<file path="config.mk">
export PLATFORM = ihp-sg13g2
export DESIGN_NAME = fb_arbiter
export DESIGN_NICKNAME = d
export VERILOG_FILES = /design/src/rtl/fb_arb_pkg.sv /design/src/rtl/fb_wr_fifo.sv /design/src/rtl/fb_arbiter.sv
export SDC_FILE = /design/constraint.sdc
export NUM_CORES = 1
export LEC_CHECK = 0
export BUFFER_PORTS_ARGS = -buffer_cell sg13g2_buf_1
export CORE_MARGIN = 20
export CORE_UTILIZATION = 57
export CTS_CLUSTER_SIZE = 6
export DETAILED_ROUTE_END_ITERATION = 8
export PLACE_DENSITY = 0.88
export SYNTH_ARGS = -nofsm -noshare
export SYNTH_HDL_FRONTEND = slang
export SYNTH_HIERARCHICAL = 1
export SYNTH_SLANG_ARGS = --single-unit
</file>
<file path="constraint.sdc">
create_clock -name O_CLK -period 3 [get_ports O_CLK]
set_input_delay 0.75 -clock O_CLK [delete_from_list [all_inputs] [get_ports O_CLK]]
set_output_delay 0.75 -clock O_CLK [all_outputs]
set_load 0.03 [all_outputs]
</file>
<file path="src/rtl/fb_arb_pkg.sv">
// fb_arb_pkg: shared definitions for the frame-buffer BRAM arbiter.
// Holds the arbiter state encoding, default bus widths and the
// write-FIFO high-water offset that lets writes pre-empt read bursts.
package fb_arb_pkg;

   typedef enum logic [1:0] {
      IDLE  = 2'd0,
      WRITE = 2'd1,
      READ  = 2'd2
   } arbState_e;

   localparam int DEF_ADDR_W        = 14;
   localparam int DEF_DATA_W        = 8;
   localparam int HIGH_WATER_OFFSET = 2;

endpackage

</file>
<file path="src/rtl/fb_wr_fifo.sv">
// fb_wr_fifo: synchronous first-word-fall-through FIFO that buffers
// capture-side pixel writes until the arbiter grants them a BRAM slot.
// DEPTH must be a power of two so the pointers wrap for free.
module fb_wr_fifo
   import fb_arb_pkg::*;
#(
   parameter int WIDTH = DEF_ADDR_W + DEF_DATA_W,
   parameter int DEPTH = 8
) (
   input  logic                    clock_i,
   input  logic                    reset_i,
   input  logic                    push_i,
   input  logic [WIDTH-1:0]        pushData_i,
   input  logic                    pop_i,
   output logic [WIDTH-1:0]        popData_o,
   output logic                    full_o,
   output logic                    empty_o,
   output logic [$clog2(DEPTH):0]  level_o
);

   localparam int PtrW = $clog2(DEPTH);
   localparam logic [PtrW:0] FullLevel = (PtrW + 1)'(DEPTH);

   logic [WIDTH-1:0] mem_q [DEPTH];
   logic [PtrW-1:0]  wrPtr_q;
   logic [PtrW-1:0]  rdPtr_q;
   logic [PtrW:0]    level_q;
   logic             doPush;
   logic             doPop;

   // A push into a full FIFO is only taken when the head leaves the same cycle.
   assign doPop     = pop_i && (level_q != '0);
   assign doPush    = push_i && ((level_q != FullLevel) || doPop);
   assign full_o    = (level_q == FullLevel);
   assign empty_o   = (level_q == '0);
   assign level_o   = level_q;
   assign popData_o = mem_q[rdPtr_q];

   // Storage array; contents need no reset since the pointers define validity.
   always_ff @(posedge clock_i) begin
      if (doPush) begin
         mem_q[wrPtr_q] <= pushData_i;
      end
   end

   // Pointer and occupancy bookkeeping, cleared by reset to empty the FIFO.
   always_ff @(posedge clock_i) begin
      if (reset_i) begin
         wrPtr_q <= '0;
         rdPtr_q <= '0;
         level_q <= '0;
      end else begin
         if (doPush) begin
            wrPtr_q <= wrPtr_q + 1'b1;
         end
         if (doPop) begin
            rdPtr_q <= rdPtr_q + 1'b1;
         end
         case ({doPush, doPop})
            2'b10:   level_q <= level_q + 1'b1;
            2'b01:   level_q <= level_q - 1'b1;
            default: level_q <= level_q;
         endcase
      end
   end

endmodule

</file>
<file path="src/rtl/fb_arbiter.sv">
// fb_arbiter: shares one single-port BRAM between a capture write stream
// (buffered in fb_wr_fifo) and display prefetch read bursts. Each cycle it
// issues one write, one read beat, or nothing; writes win when no burst is
// running or when the FIFO nears full. Optional macro FB_ARBITER_STATS_EN
// enables the saturating dropped-write counter behind DROP_COUNT.
module fb_arbiter
   import fb_arb_pkg::*;
#(
   parameter int ADDR_W     = DEF_ADDR_W,
   parameter int DATA_W     = DEF_DATA_W,
   parameter int FIFO_DEPTH = 8
) (
   input  logic              O_CLK,
   input  logic              RESET,
   input  logic              WR_VALID,
   input  logic [ADDR_W-1:0] WR_ADDR,
   input  logic [DATA_W-1:0] WR_DATA,
   input  logic              RD_REQ,
   input  logic [ADDR_W-1:0] RD_ADDR,
   input  logic [7:0]        RD_LEN,
   output logic              RD_BUSY,
   output logic              RD_DVALID,
   output logic [DATA_W-1:0] RD_DATA,
   output logic [ADDR_W-1:0] BRAM_ADDR,
   output logic [DATA_W-1:0] BRAM_DIN,
   output logic              BRAM_WE,
   input  logic [DATA_W-1:0] BRAM_DOUT,
   output logic              OVERFLOW,
   output logic [15:0]       DROP_COUNT
);

   localparam int EntryW = ADDR_W + DATA_W;
   localparam int LevelW = $clog2(FIFO_DEPTH) + 1;
   localparam logic [LevelW-1:0] HighWater = LevelW'(FIFO_DEPTH - HIGH_WATER_OFFSET);

   logic [EntryW-1:0] fifoEntry;
   logic              fifoFull;
   logic              fifoEmpty;
   logic [LevelW-1:0] fifoLevel;
   logic              wrIssue;
   logic              rdIssue;
   logic              pushDropped;

   arbState_e         state_q,     state_d;
   logic [ADDR_W-1:0] bramAddr_q,  bramAddr_d;
   logic [DATA_W-1:0] bramDin_q,   bramDin_d;
   logic              bramWe_q,    bramWe_d;
   logic              busy_q,      busy_d;
   logic [ADDR_W-1:0] burstAddr_q, burstAddr_d;
   logic [8:0]        beatsLeft_q, beatsLeft_d;
   logic              dvalid_q,    dvalid_d;
   logic              overflow_q,  overflow_d;

   fb_wr_fifo #(
      .WIDTH (EntryW),
      .DEPTH (FIFO_DEPTH)
   ) uFifo (
      .clock_i    (O_CLK),
      .reset_i    (RESET),
      .push_i     (WR_VALID),
      .pushData_i ({WR_ADDR, WR_DATA}),
      .pop_i      (wrIssue),
      .popData_o  (fifoEntry),
      .full_o     (fifoFull),
      .empty_o    (fifoEmpty),
      .level_o    (fifoLevel)
   );

   assign wrIssue     = !fifoEmpty && (!busy_q || (fifoLevel >= HighWater));
   assign rdIssue     = !wrIssue && busy_q;
   assign pushDropped = WR_VALID && fifoFull && !wrIssue;

   // Pick this cycle's BRAM operation and work out the next burst/pin state.
   always_comb begin
      state_d     = IDLE;
      bramAddr_d  = bramAddr_q;
      bramDin_d   = bramDin_q;
      bramWe_d    = 1'b0;
      busy_d      = busy_q;
      burstAddr_d = burstAddr_q;
      beatsLeft_d = beatsLeft_q;
      dvalid_d    = (state_q == READ);
      overflow_d  = overflow_q || pushDropped;
      if (wrIssue) begin
         state_d    = WRITE;
         bramAddr_d = fifoEntry[EntryW-1:DATA_W];
         bramDin_d  = fifoEntry[DATA_W-1:0];
         bramWe_d   = 1'b1;
      end else if (rdIssue) begin
         state_d     = READ;
         bramAddr_d  = burstAddr_q;
         burstAddr_d = burstAddr_q + 1'b1;
         beatsLeft_d = beatsLeft_q - 1'b1;
         if (beatsLeft_q == 9'd1) begin
            busy_d = 1'b0;
         end
      end
      if (!busy_q && RD_REQ) begin
         busy_d      = 1'b1;
         burstAddr_d = RD_ADDR;
         beatsLeft_d = (RD_LEN == 8'd0) ? 9'd256 : {1'b0, RD_LEN};
      end
   end

   // Arbiter state, registered BRAM pins and read-return pipeline.
   always_ff @(posedge O_CLK) begin
      if (RESET) begin
         state_q     <= IDLE;
         bramAddr_q  <= '0;
         bramDin_q   <= '0;
         bramWe_q    <= 1'b0;
         busy_q      <= 1'b0;
         burstAddr_q <= '0;
         beatsLeft_q <= '0;
         dvalid_q    <= 1'b0;
         overflow_q  <= 1'b0;
      end else begin
         state_q     <= state_d;
         bramAddr_q  <= bramAddr_d;
         bramDin_q   <= bramDin_d;
         bramWe_q    <= bramWe_d;
         busy_q      <= busy_d;
         burstAddr_q <= burstAddr_d;
         beatsLeft_q <= beatsLeft_d;
         dvalid_q    <= dvalid_d;
         overflow_q  <= overflow_d;
      end
   end

`ifdef FB_ARBITER_STATS_EN
   logic [15:0] dropCount_q;

   // Count dropped capture writes, holding at the maximum instead of wrapping.
   always_ff @(posedge O_CLK) begin
      if (RESET) begin
         dropCount_q <= '0;
      end else if (pushDropped && (dropCount_q != 16'hFFFF)) begin
         dropCount_q <= dropCount_q + 16'd1;
      end
   end

   assign DROP_COUNT = dropCount_q;
`else
   assign DROP_COUNT = 16'h0000;
`endif

   assign BRAM_ADDR = bramAddr_q;
   assign BRAM_DIN  = bramDin_q;
   assign BRAM_WE   = bramWe_q;
   assign RD_BUSY   = busy_q;
   assign RD_DVALID = dvalid_q;
   assign RD_DATA   = BRAM_DOUT;
   assign OVERFLOW  = overflow_q;

endmodule

</file>
==> qor.yml, run 1 <==
outcome:
  status: "finished clean"
clock_tree:
  insertion_delay_ns: 0.31
  cts.path.max_buffers: 3
  cts_resized: 0
  cts-buffers-inserted: 49
  cts-root-buf: "buf_8"
  clkTransAtPathRegs_ns: 0.02
  cts_setup_buffers: 0
  h-tree-depth: 3
  hold_buffers: 0
  cts.sinks: 239
  cts_tree: "built"
cells_and_area:
  area_delta_synth_final_pct: 17.25
  fillers: 1501
  fin_area_um2: 24710
  final_nets: 1266
  drive_above_1_share: 0.06865
  diodes: 0
timing:
  hold_violations: 0
  rsz0062_at_grt: "false"
  drv_fanout: 0
  finalCritPeriodShare: 0.6607
  finalSetupViolations: 0
  max_freq_mhz: 504.5
  maxSlewHeadroom: 0.7662
  fin_tns_setup_ns: 0
  fin_skew_ns: 0.009220
  tightest_slew_ns: 0.5863
  min_period_ns: 1.982
  finalMaxSlewViolations: 0
synth:
  ys_ff_latch: 239
  synthDistinctLibCells: 40
  avgSynthCellArea_um2: 24.11
  postSynthCellCount: 874
  ys_warn_count: 4
  netlist_area_um2: 21070
  seq_area_frac_synth: 0.5556
drt:
  drc: 0
  dr.first_iter.drc_count: 358
  dr.pass1.iters: 5
  metal4_length_um: 512
  ant_nets: 0
  vias_per_cell: 5.857
  wl_metal2_mm: 18.81
  highest_layer: "Metal4"
  vias: 7081
  wl_metal3_mm: 15.55
  avgRoutedWirePerCell_um: 28.84
  wirelength_mm: 34.87
global_routing:
  grt_remaining_overflow: 0
  grt_antenna_before_repair: 0
  grt_pass1_wl_mm: 54.27
  grt_max_degree: 9
  grt_pass1_vias: 7647
  grt_usage: 0.08564
placed_design:
  placed_area_um2: 22670
  hpwl_mm: 25.90
  routabilityCongestion: 0.5183
  portBuffers: 73
worst_hold_path:
  min_path_type: "register to register"
  hold_depth: 1
power:
  ir_worst_vdd_mv: 4.206
  leakagePower_nw: 915.1
  p_per_area_nw_per_um2: 375.6
die:
  die_h_um: 232.3
  start_util: 0.5807
  fp-row-count: 50
  taps: 0
  dieArea_um2: 53950
  io-pin-count: 106
  fp.dieW_um: 232.3
  coreArea_um2: 36290
critical_path:
  start_kind: "register"
  cp.required_ns: 3.18
  setup.worst_path.class: "register to register"
  reg2regPathDepth: 8
  crit_path_max_fanout: 8
  cp-end-kind: "register"
  cp.arrival_ns: 2.17
run:
  drv_cap: 0
[placed cells by master (no fill, tap or decap), drive strengths merged, types with 4 or more instances in the layout]
cell / Yosys / layout
nand4: 6 / 6
nor2b: 7 / 7
xnor2: 11 / 11
nor2: 43 / 43
nand2: 23 / 23
and4: 6 / 6
buf: 108 / 190
and2: 13 / 13
a221oi: 4 / 4
and3: 7 / 7
nor3: 15 / 15
tiehi: 2 / 239
nor4: 7 / 7
nand2b: 10 / 10
o21ai: 42 / 42
mux4: 44 / 44
mux2: 210 / 210
inv: 13 / 14
dfrbpq: 239 / 239
tielo: 1 / 16
xor2: 6 / 6
a21oi: 38 / 38
nand3: 6 / 6
[metal layers]
| metal | GRT usage | up-vias |
|---|---|---|
| Metal5 | 0 | - |
| Metal4 | 0.0001613 | 0 |
| Metal3 | 0.1347 | 114 |
| Metal2 | 0.2166 | 3210 |
| Metal1 | - | 3757 |
[state kept, by name, summed over array words and instances, names as in the netlist, 3 cells and up, named ones only]
name and flops:
uFifo/rdPtr_q 3, beatsLeft_q 9, BRAM_DIN 8, burstAddr_q 14, uFifo/wrPtr_q 3, uFifo/mem_q 176, BRAM_ADDR 14, uFifo/level_o 4
[final cells by class]
class	instances	area [um2]	share of cell area
Multi-Input combinational cell	511	8016	0.3244
Sequential cell	239	11710	0.4739
Tie cell	255	1851	0.07491
Timing Repair Buffer	141	1027	0.04157
Clock buffer	49	2027	0.08203
Inverter	13	72.58	0.002938
Clock inverter	1	5.443	0.0002203
[power by group]
part | switching [mW] | internal [mW] | total (mW)
clock network | 0.986 | 2.15 | 3.13
registers | 0.186 | 4.95 | 5.14
logic | 0.481 | 0.528 | 1.01
total | 1.65 | 7.63 | 9.28
[critical path: stages, from the launching register on]
cell and delay (ns):
dfrbpq_1 0.26, a21oi_1 0.12, a21o_1 0.20, inv_2 0.09, nor2b_1 0.10, nand2_2 0.09
nand4_1 0.51, buf_1 0.30, mux2_1 0.19
[metrics by stage]
step,std cells,util,hold slack [ns],total power [mW],setup slack [ns]
floorplan,1126,-,0.2434,5.929,0.9340
global placement,1159,0.6249,0.2331,6.124,0.9308
detailed placement,1159,0.6249,0.2487,6.167,0.8620
CTS,1209,0.6809,0.2551,9.300,1.015
global route,1209,0.6809,0.2661,9.543,0.8842
finish,1209,0.6809,0.2535,9.281,1.018
[cell usage after synthesis (all sizes together)]
library cell	instances	share of area
nor4	7	0.0036
or2	1	0.00043
or3	3	0.0019
and2	13	0.0056
nand2	23	0.0084
a21oi	38	0.017
nor3	15	0.0068
and3	7	0.0042
o21ai	42	0.018
tielo	1	0.00034
nand2b	10	0.0043
nand3	6	0.0026
inv	13	0.0034
a221oi	4	0.0028
nand4	6	0.0031
nand3b	3	0.0018
buf	108	0.059
or4	3	0.0021
mux4	44	0.080
and4	6	0.0043
tiehi	2	0.00069
a21o	3	0.0018
nor2b	7	0.0032
xor2	6	0.0041
dfrbpq	239	0.56
xnor2	11	0.0076
nor2	43	0.015
mux2	210	0.18
[final timing paths]
check,start,to,slack [ns]
max,uFifo/level_o[1],uFifo/mem_q[4][14],1.02
min,state_q[0],RD_DVALID,0.25
max reg2reg,uFifo/level_o[1],uFifo/mem_q[4][14],1.02
min reg2reg,state_q[0],RD_DVALID,0.25
[logic make-up (layout without fill, tap and decap cells)]
kind of cell    after synthesis  count (layout)  share of synthesized area
simple gates                153             153                    0.06716
compound gates               87              87                    0.03926
flops                       239             239                     0.5556
xor+xnor                     17              17                    0.01171
buf+inv                     121             204                    0.06294
other cells                   3             255                   0.001033
mux                         254             254                     0.2623
No activity file was read; power rests on OpenSTA's default activity.
==> run 2: changes to the inputs <==
--- a/config.mk
+++ b/config.mk
@@ -5,6 +5,7 @@
 export SDC_FILE = /design/constraint.sdc
 export NUM_CORES = 1
 export LEC_CHECK = 0
+export ABC_AREA = 1
 export BUFFER_PORTS_ARGS = -buffer_cell sg13g2_buf_1
 export CORE_MARGIN = 20
 export CORE_UTILIZATION = 57
==> constraint.sdc (replaced) <==
create_clock -name O_CLK -period 2.04 [get_ports O_CLK]
set_input_delay 0.51 -clock O_CLK [delete_from_list [all_inputs] [get_ports O_CLK]]
set_output_delay 0.51 -clock O_CLK [all_outputs]
set_load 0.03 [all_outputs]
==> qor.yml, run 2 <==
outcome:
  status: "finished clean"
synth:
  synth_mux_area_frac: 0.0008363
  postSynthCellCount: 1394
  ys_warn_count: 4
  synth_ff_type: "dfrbpq_1"
  synth_compound_area_frac: 0.2059
  synthDistinctLibCells: 33
  synthXorXnorAreaFrac: 0.002676
  synth_comb_area_leader: "compound AO/OA/AOI/OAI gates"
  yosysMostFrequentCell: "dfrbpq_1"
  synth_top_area_frac: 0.5397
  synth_common_cells: "dfrbpq_1 (239), o21ai_1 (230), nand2_1 (199)"
  ys_ff_latch: 239
  yosysTopAreaCell: "dfrbpq_1"
  netlist_area_um2: 21700
  synth.top_cells.by_area: "dfrbpq_1 (54%), o21ai_1 (9.6%), a21oi_1 (7.5%)"
  avgSynthCellArea_um2: 15.56
  seq_area_frac_synth: 0.5397
  synthSimpleGateAreaFrac: 0.1392
drt:
  drc: 0
  wirelength_mm: 42.50
  dr.pass1.iters: 5
  vias_per_cell: 5.797
  vias: 10380
  ant_nets: 0
  dr.first_iter.drc_count: 733
  avgRoutedWirePerCell_um: 23.74
global_routing:
  grt_usage: 0.1014
  grt_util_metal4: 0.003571
  grt_pass1_vias: 10070
  grt_antenna_before_repair: 0
  grt_pass1_wl_mm: 66.56
  grtUsagemetal2: 0.2681
  grt_remaining_overflow: 0
  grt_busiest_layer: "Metal2"
  use_metal3: 0.1478
  grt_max_degree: 9
cells_and_area:
  mostFrequentLayoutCells: "dfrbpq_1 (239), tiehi (239), o21ai_1 (230)"
  final_cell_count_no_fill: 1790
  multi_input_area_um2: 7564
  area_delta_synth_final_pct: 18.33
  diodes: 0
  fillers: 1653
  fin_area_um2: 25670
  final_nets: 1847
  top_register: "uFifo/mem_q"
  drive_above_1_share: 0.04358
  largest_reg_flops: 176
  regArea_um2: 11710
critical_path:
  crit_chain: "nor2_1, nand2_2, inv_1, inv_1, nand2_1, inv_1, inv_1, a21oi_2, nand2_2, nor3_1, buf_1, buf_1, nand2_1, o21ai_1"
  max_stage_delay_ns: 0.26
  start_kind: "register"
  cpLargestDelayFamily: "buffers and inverters"
  reg2regPathDepth: 14
  cp-end-kind: "register"
  crit_path_max_fanout: 8
  setup.worst_path.class: "register to register"
  r2r_slack_ns: 0.21
  crit_slowest_cell: "dfrbpq_1"
  crit_cells: 14
  cp.arrival_ns: 1.99
  cp.required_ns: 2.20
  cp_common_cell: "inv_1"
  crit_buf_inv: 6
die:
  start_util: 0.5891
  die_h_um: 235.1
  fp.dieW_um: 235.1
  io-pin-count: 106
  coreArea_um2: 36830
  taps: 0
  fp-row-count: 50
  dieArea_um2: 55270
timing:
  finalCritPeriodShare: 0.8984
  tightest_slew_ns: 0.3669
  drv_fanout: 0
  max_freq_mhz: 545.6
  worst_slack_ns: 0.2072
  min_period_ns: 1.833
  finalMaxSlewViolations: 0
  hold_violations: 0
  fin_skew_ns: 0.006208
  fin_tns_setup_ns: 0
  finalSetupViolations: 0
  rsz0062_at_grt: "false"
  maxSlewHeadroom: 0.8537
clock_tree:
  cts_setup_buffers: 0
  clkTransAtPathRegs_ns: 0.02
  cts.sinks: 239
  insertion_delay_ns: 0.31
  h-tree-depth: 3
  cts-buffers-inserted: 49
  cts-root-buf: "buf_8"
  cts_resized: 0
  hold_buffers: 0
  cts.path.max_buffers: 3
  cts_tree: "built"
power:
  leakagePower_nw: 863.5
  p_sw_mw: 3.984
  p_per_area_nw_per_um2: 642.7
  ir_worst_vdd_mv: 13.44
  internal_power_mw: 12.52
  clkPwrFrac: 0.281
  seq_power_share: 0.522
  p_comb_frac: 0.197
  sw_frac_of_total: 0.2414
placed_design:
  placed_area_um2: 23640
  hpwl_mm: 32.25
  portBuffers: 73
  pre_cts_ws_ns: 0.2587
  routabilityCongestion: 0.4801
  placed_cells: 1740
run:
  drv_cap: 0
worst_hold_path:
  hold_depth: 2
  min_path_type: "register to register"
run 2: cell count changes after synthesis, moves of 22 or more:
cell,delta
mux4_1,-44
mux2_1,-187
a21oi_1,+143
buf_2,-24
nor2_1,+52
a22oi_1,+48
nand2_1,+179
o21ai_1,+188
mux2_2,-22
inv_1,+155
run 2: layout make-up:
class	count	share of cell area
sequential	239	0.4560
multi-input combinational	861	0.2946
clock buffer	49	0.07894
tie	255	0.07208
timing repair buffer	216	0.06212
inverter	169	0.03597
clock inverter	1	0.0002120
run 2: cell families (layout without fill, tap and decap cells):
kind of cell	count (synthesis)	in the layout
compound gates	474	474
xor+xnor	4	4
buf+inv	291	435
flops	239	239
mux	1	1
other cells	3	255
simple gates	382	382
run 2: through the flow:
| step | utilization | hold WS (ns) | total power [mW] |
|---|---|---|---|
| after global routing | 0.6970 | 0.2861 | 17.18 |
| after floorplan | - | 0.2386 | 10.91 |
| after CTS | 0.6970 | 0.2709 | 16.49 |
| final | 0.6970 | 0.2683 | 16.50 |
| after detailed placement | 0.6419 | 0.2634 | 11.81 |
| after global placement | 0.6419 | 0.2479 | 11.63 |
run 2: worst min-delay path, stage by stage (launching register included):
cell and delay [ns]:
dfrbpq_1 0.16, inv_1 0.04, nor3_1 0.03
run 2: final timing paths:
| path | to | startpoint |
|---|---|---|
| setup / recovery | uFifo/mem_q[1][2] | uFifo/level_o[0] |
| hold reg to reg | RD_DVALID | state_q[1] |
| setup reg to reg | uFifo/mem_q[1][2] | uFifo/level_o[0] |
| hold / removal | RD_DVALID | state_q[1] |
run 2: metal layers:
metal	wire length, um	vias to the layer above	part of all wire
Metal4	2522	11	0.059
Metal3	17410	459	0.41
Metal1	-	5305	-
Metal2	22520	4602	0.53
Metal5	60	-	0.0014
run 2: power by group through the flow:
stage	Clock [mW]	Sequential, mW	Combinational [mW]
2_1_floorplan	0	8.67	2.24
3_3_place_gp	0	8.60	3.02
3_5_place_dp	0	8.65	3.17
4_1_cts	4.65	8.61	3.22
5_1_grt	4.83	8.70	3.65
6_report	4.64	8.61	3.26
==> run 3: changes to the inputs <==
--- a/config.mk
+++ b/config.mk
@@ -11,8 +11,7 @@
 export CORE_UTILIZATION = 57
 export CTS_CLUSTER_SIZE = 6
 export DETAILED_ROUTE_END_ITERATION = 8
-export PLACE_DENSITY = 0.88
+export PLACE_DENSITY = 0.89
 export SYNTH_ARGS = -nofsm -noshare
 export SYNTH_HDL_FRONTEND = slang
-export SYNTH_HIERARCHICAL = 1
 export SYNTH_SLANG_ARGS = --single-unit
==> qor.yml, run 3 <==
drt:
  vias_per_cell: 6.029
  dr.pass1.iters: 5
  ant_nets: 0
  dr.first_iter.drc_count: 713
  vias: 10440
  metal4_length_mm: 2.606
  avgRoutedWirePerCell_um: 24.93
  wirelength_mm: 43.16
  wl_metal3_mm: 18.37
  wl_metal2_mm: 22.18
  drc: 0
clock_tree:
  cts_resized: 0
  cts_setup_buffers: 0
  cts.path.max_buffers: 3
  hold_buffers: 0
  clkTransAtPathRegs_ns: 0.02
  insertion_delay_ns: 0.30
  cts-buffers-inserted: 49
  cts_tree: "built"
  cts-root-buf: "buf_8"
  cts.sinks: 238
  h-tree-depth: 3
global_routing:
  grt_antenna_before_repair: 0
  grt_pass1_wl_mm: 68.15
  grt_pass1_vias: 10190
  grt_remaining_overflow: 0
  grt_usage: 0.1056
  grt_max_degree: 9
power:
  leakagePower_nw: 804.4
  ir_worst_vdd_mv: 11.55
  sw_frac_of_total: 0.2353
  seq_power_share: 0.516
  p_sw_mw: 3.535
  internal_power_mw: 11.49
  p_per_area_nw_per_um2: 592.8
  p_comb_frac: 0.175
  clkPwrFrac: 0.309
synth:
  netlist_area_um2: 20860
  avgSynthCellArea_um2: 15.52
  synth.top_cells.by_area: "dfrbpq_1 (56%), o21ai_1 (10%), nand2_1 (6.5%)"
  ys_ff_latch: 238
  yosysMostFrequentCell: "dfrbpq_1"
  postSynthCellCount: 1344
  seq_area_frac_synth: 0.5590
  yosysTopAreaCell: "dfrbpq_1"
  synth_common_cells: "dfrbpq_1 (238), o21ai_1 (231), nand2_1 (187)"
  ys_warn_count: 1
  synthDistinctLibCells: 27
  synth_ff_type: "dfrbpq_1"
  synth_top_area_frac: 0.5590
cells_and_area:
  regArea_um2: 11660
  multi_input_area_um2: 7586
  fin_util: 0.7163
  largest_reg_flops: 176
  top_register: "uFifo.mem_q"
  drive_above_1_share: 0.04448
  mostFrequentLayoutCells: "dfrbpq_1 (238), tiehi (238), o21ai_1 (231)"
  fillers: 1501
  area_delta_synth_final_pct: 21.53
  final_nets: 1788
  diodes: 0
timing:
  fin_skew_ns: 0.008096
  min_period_ns: 1.639
  finalSetupViolations: 0
  finalCritPeriodShare: 0.8035
  finalMaxSlewViolations: 0
  tightest_slew_ns: 0.2865
  fin_tns_setup_ns: 0
  rsz0062_at_grt: "false"
  maxSlewHeadroom: 0.8858
  hold_violations: 0
  max_freq_mhz: 610.1
  drv_fanout: 0
worst_hold_path:
  min_path_type: "register to register"
placed_design:
  portBuffers: 72
  routabilityCongestion: 0.5664
  hpwl_mm: 31.07
critical_path:
  crit_path_max_fanout: 8
  cp-end-kind: "register"
  cp.required_ns: 2.21
  start_kind: "register"
  setup.worst_path.class: "register to register"
  cp.arrival_ns: 1.81
outcome:
  status: "finished clean"
die:
  dieArea_um2: 53490
  fp-row-count: 49
  start_util: 0.5894
  taps: 0
  io-pin-count: 106
  fp.dieW_um: 231.3
  coreArea_um2: 35380
  die_h_um: 231.3
run:
  drv_cap: 0
[run 3: cell count changes after synthesis, moves of 43 or more]
cell,delta
a22oi_1,-47
buf_1,+43
nand2b_1,+64
nand3_1,+114
nor2_1,-50
a21oi_1,-67
[run 3: routing by layer]
metal | track usage | up-vias | share of wire
Metal1 | - | 5157 | -
Metal2 | 0.2742 | 4811 | 0.51
Metal3 | 0.1583 | 468 | 0.43
Metal4 | 0.002679 | 0 | 0.060
Metal5 | 0 | - | 0
[run 3: layout make-up]
cell class | count | share of cell area
tie | 255 | 0.07301
inverter | 128 | 0.02777
timing repair buffer | 203 | 0.05970
clock buffer | 49 | 0.07996
multi-input combinational | 857 | 0.2993
clock inverter | 1 | 0.0002863
sequential | 238 | 0.4600
[run 3: path summary, 6_finish.rpt]
kind / start / endpoint / slack [ns] / cells after the start
worst max-delay path: register / BRAM_DIN[4] / 0.40 / 10
worst min-delay path: state_q[0] / RD_DVALID / 0.26 / 1
worst max register to register: register / BRAM_DIN[4] / 0.40 / 10
worst min register to register: state_q[0] / RD_DVALID / 0.26 / 1
[run 3: critical path: stages (launching register included)]
cell      delay, ns
dfrbpq_1       0.31
inv_1          0.20
buf_2          0.15
buf_2          0.13
buf_2          0.14
buf_1          0.16
a21oi_1        0.13
o21ai_1        0.07
nand3_1        0.05
nand3_1        0.10
o21ai_1        0.05
[run 3: metrics by stage]
stage	cell area, um2	instances	setup slack, ns	power, mW	hold WS, ns
3_5_place_dp	23310	1681	0.3834	10.33	0.2507
3_3_place_gp	23310	1681	0.4505	10.20	0.2420
2_1_floorplan	22690	1597	0.6669	9.495	0.2386
5_1_grt	25350	1731	0.2018	15.54	0.2788
6_report	25350	1731	0.4009	15.03	0.2641
4_1_cts	25350	1731	0.3767	14.99	0.2663
[run 3: logic make-up after synthesis]
group,after synthesis,synth area share
other,2,0.0006960
xor gates and xnor gates,6,0.004176
buffers and inverters,247,0.07656
DFF,238,0.5590
AOI/OAI and AO/OA,373,0.1695
and+or+nand+nor,478,0.1901
[run 3: power by group through the flow]
stage                     clock network [mW]  registers (mW)  logic [mW]
final                                   4.65            7.75        2.63
after global routing                    4.80            7.82        2.93
after global placement                     0            7.77        2.43
after detailed placement                   0            7.79        2.54
after floorplan                            0            7.85        1.64
after CTS                               4.64            7.76        2.59
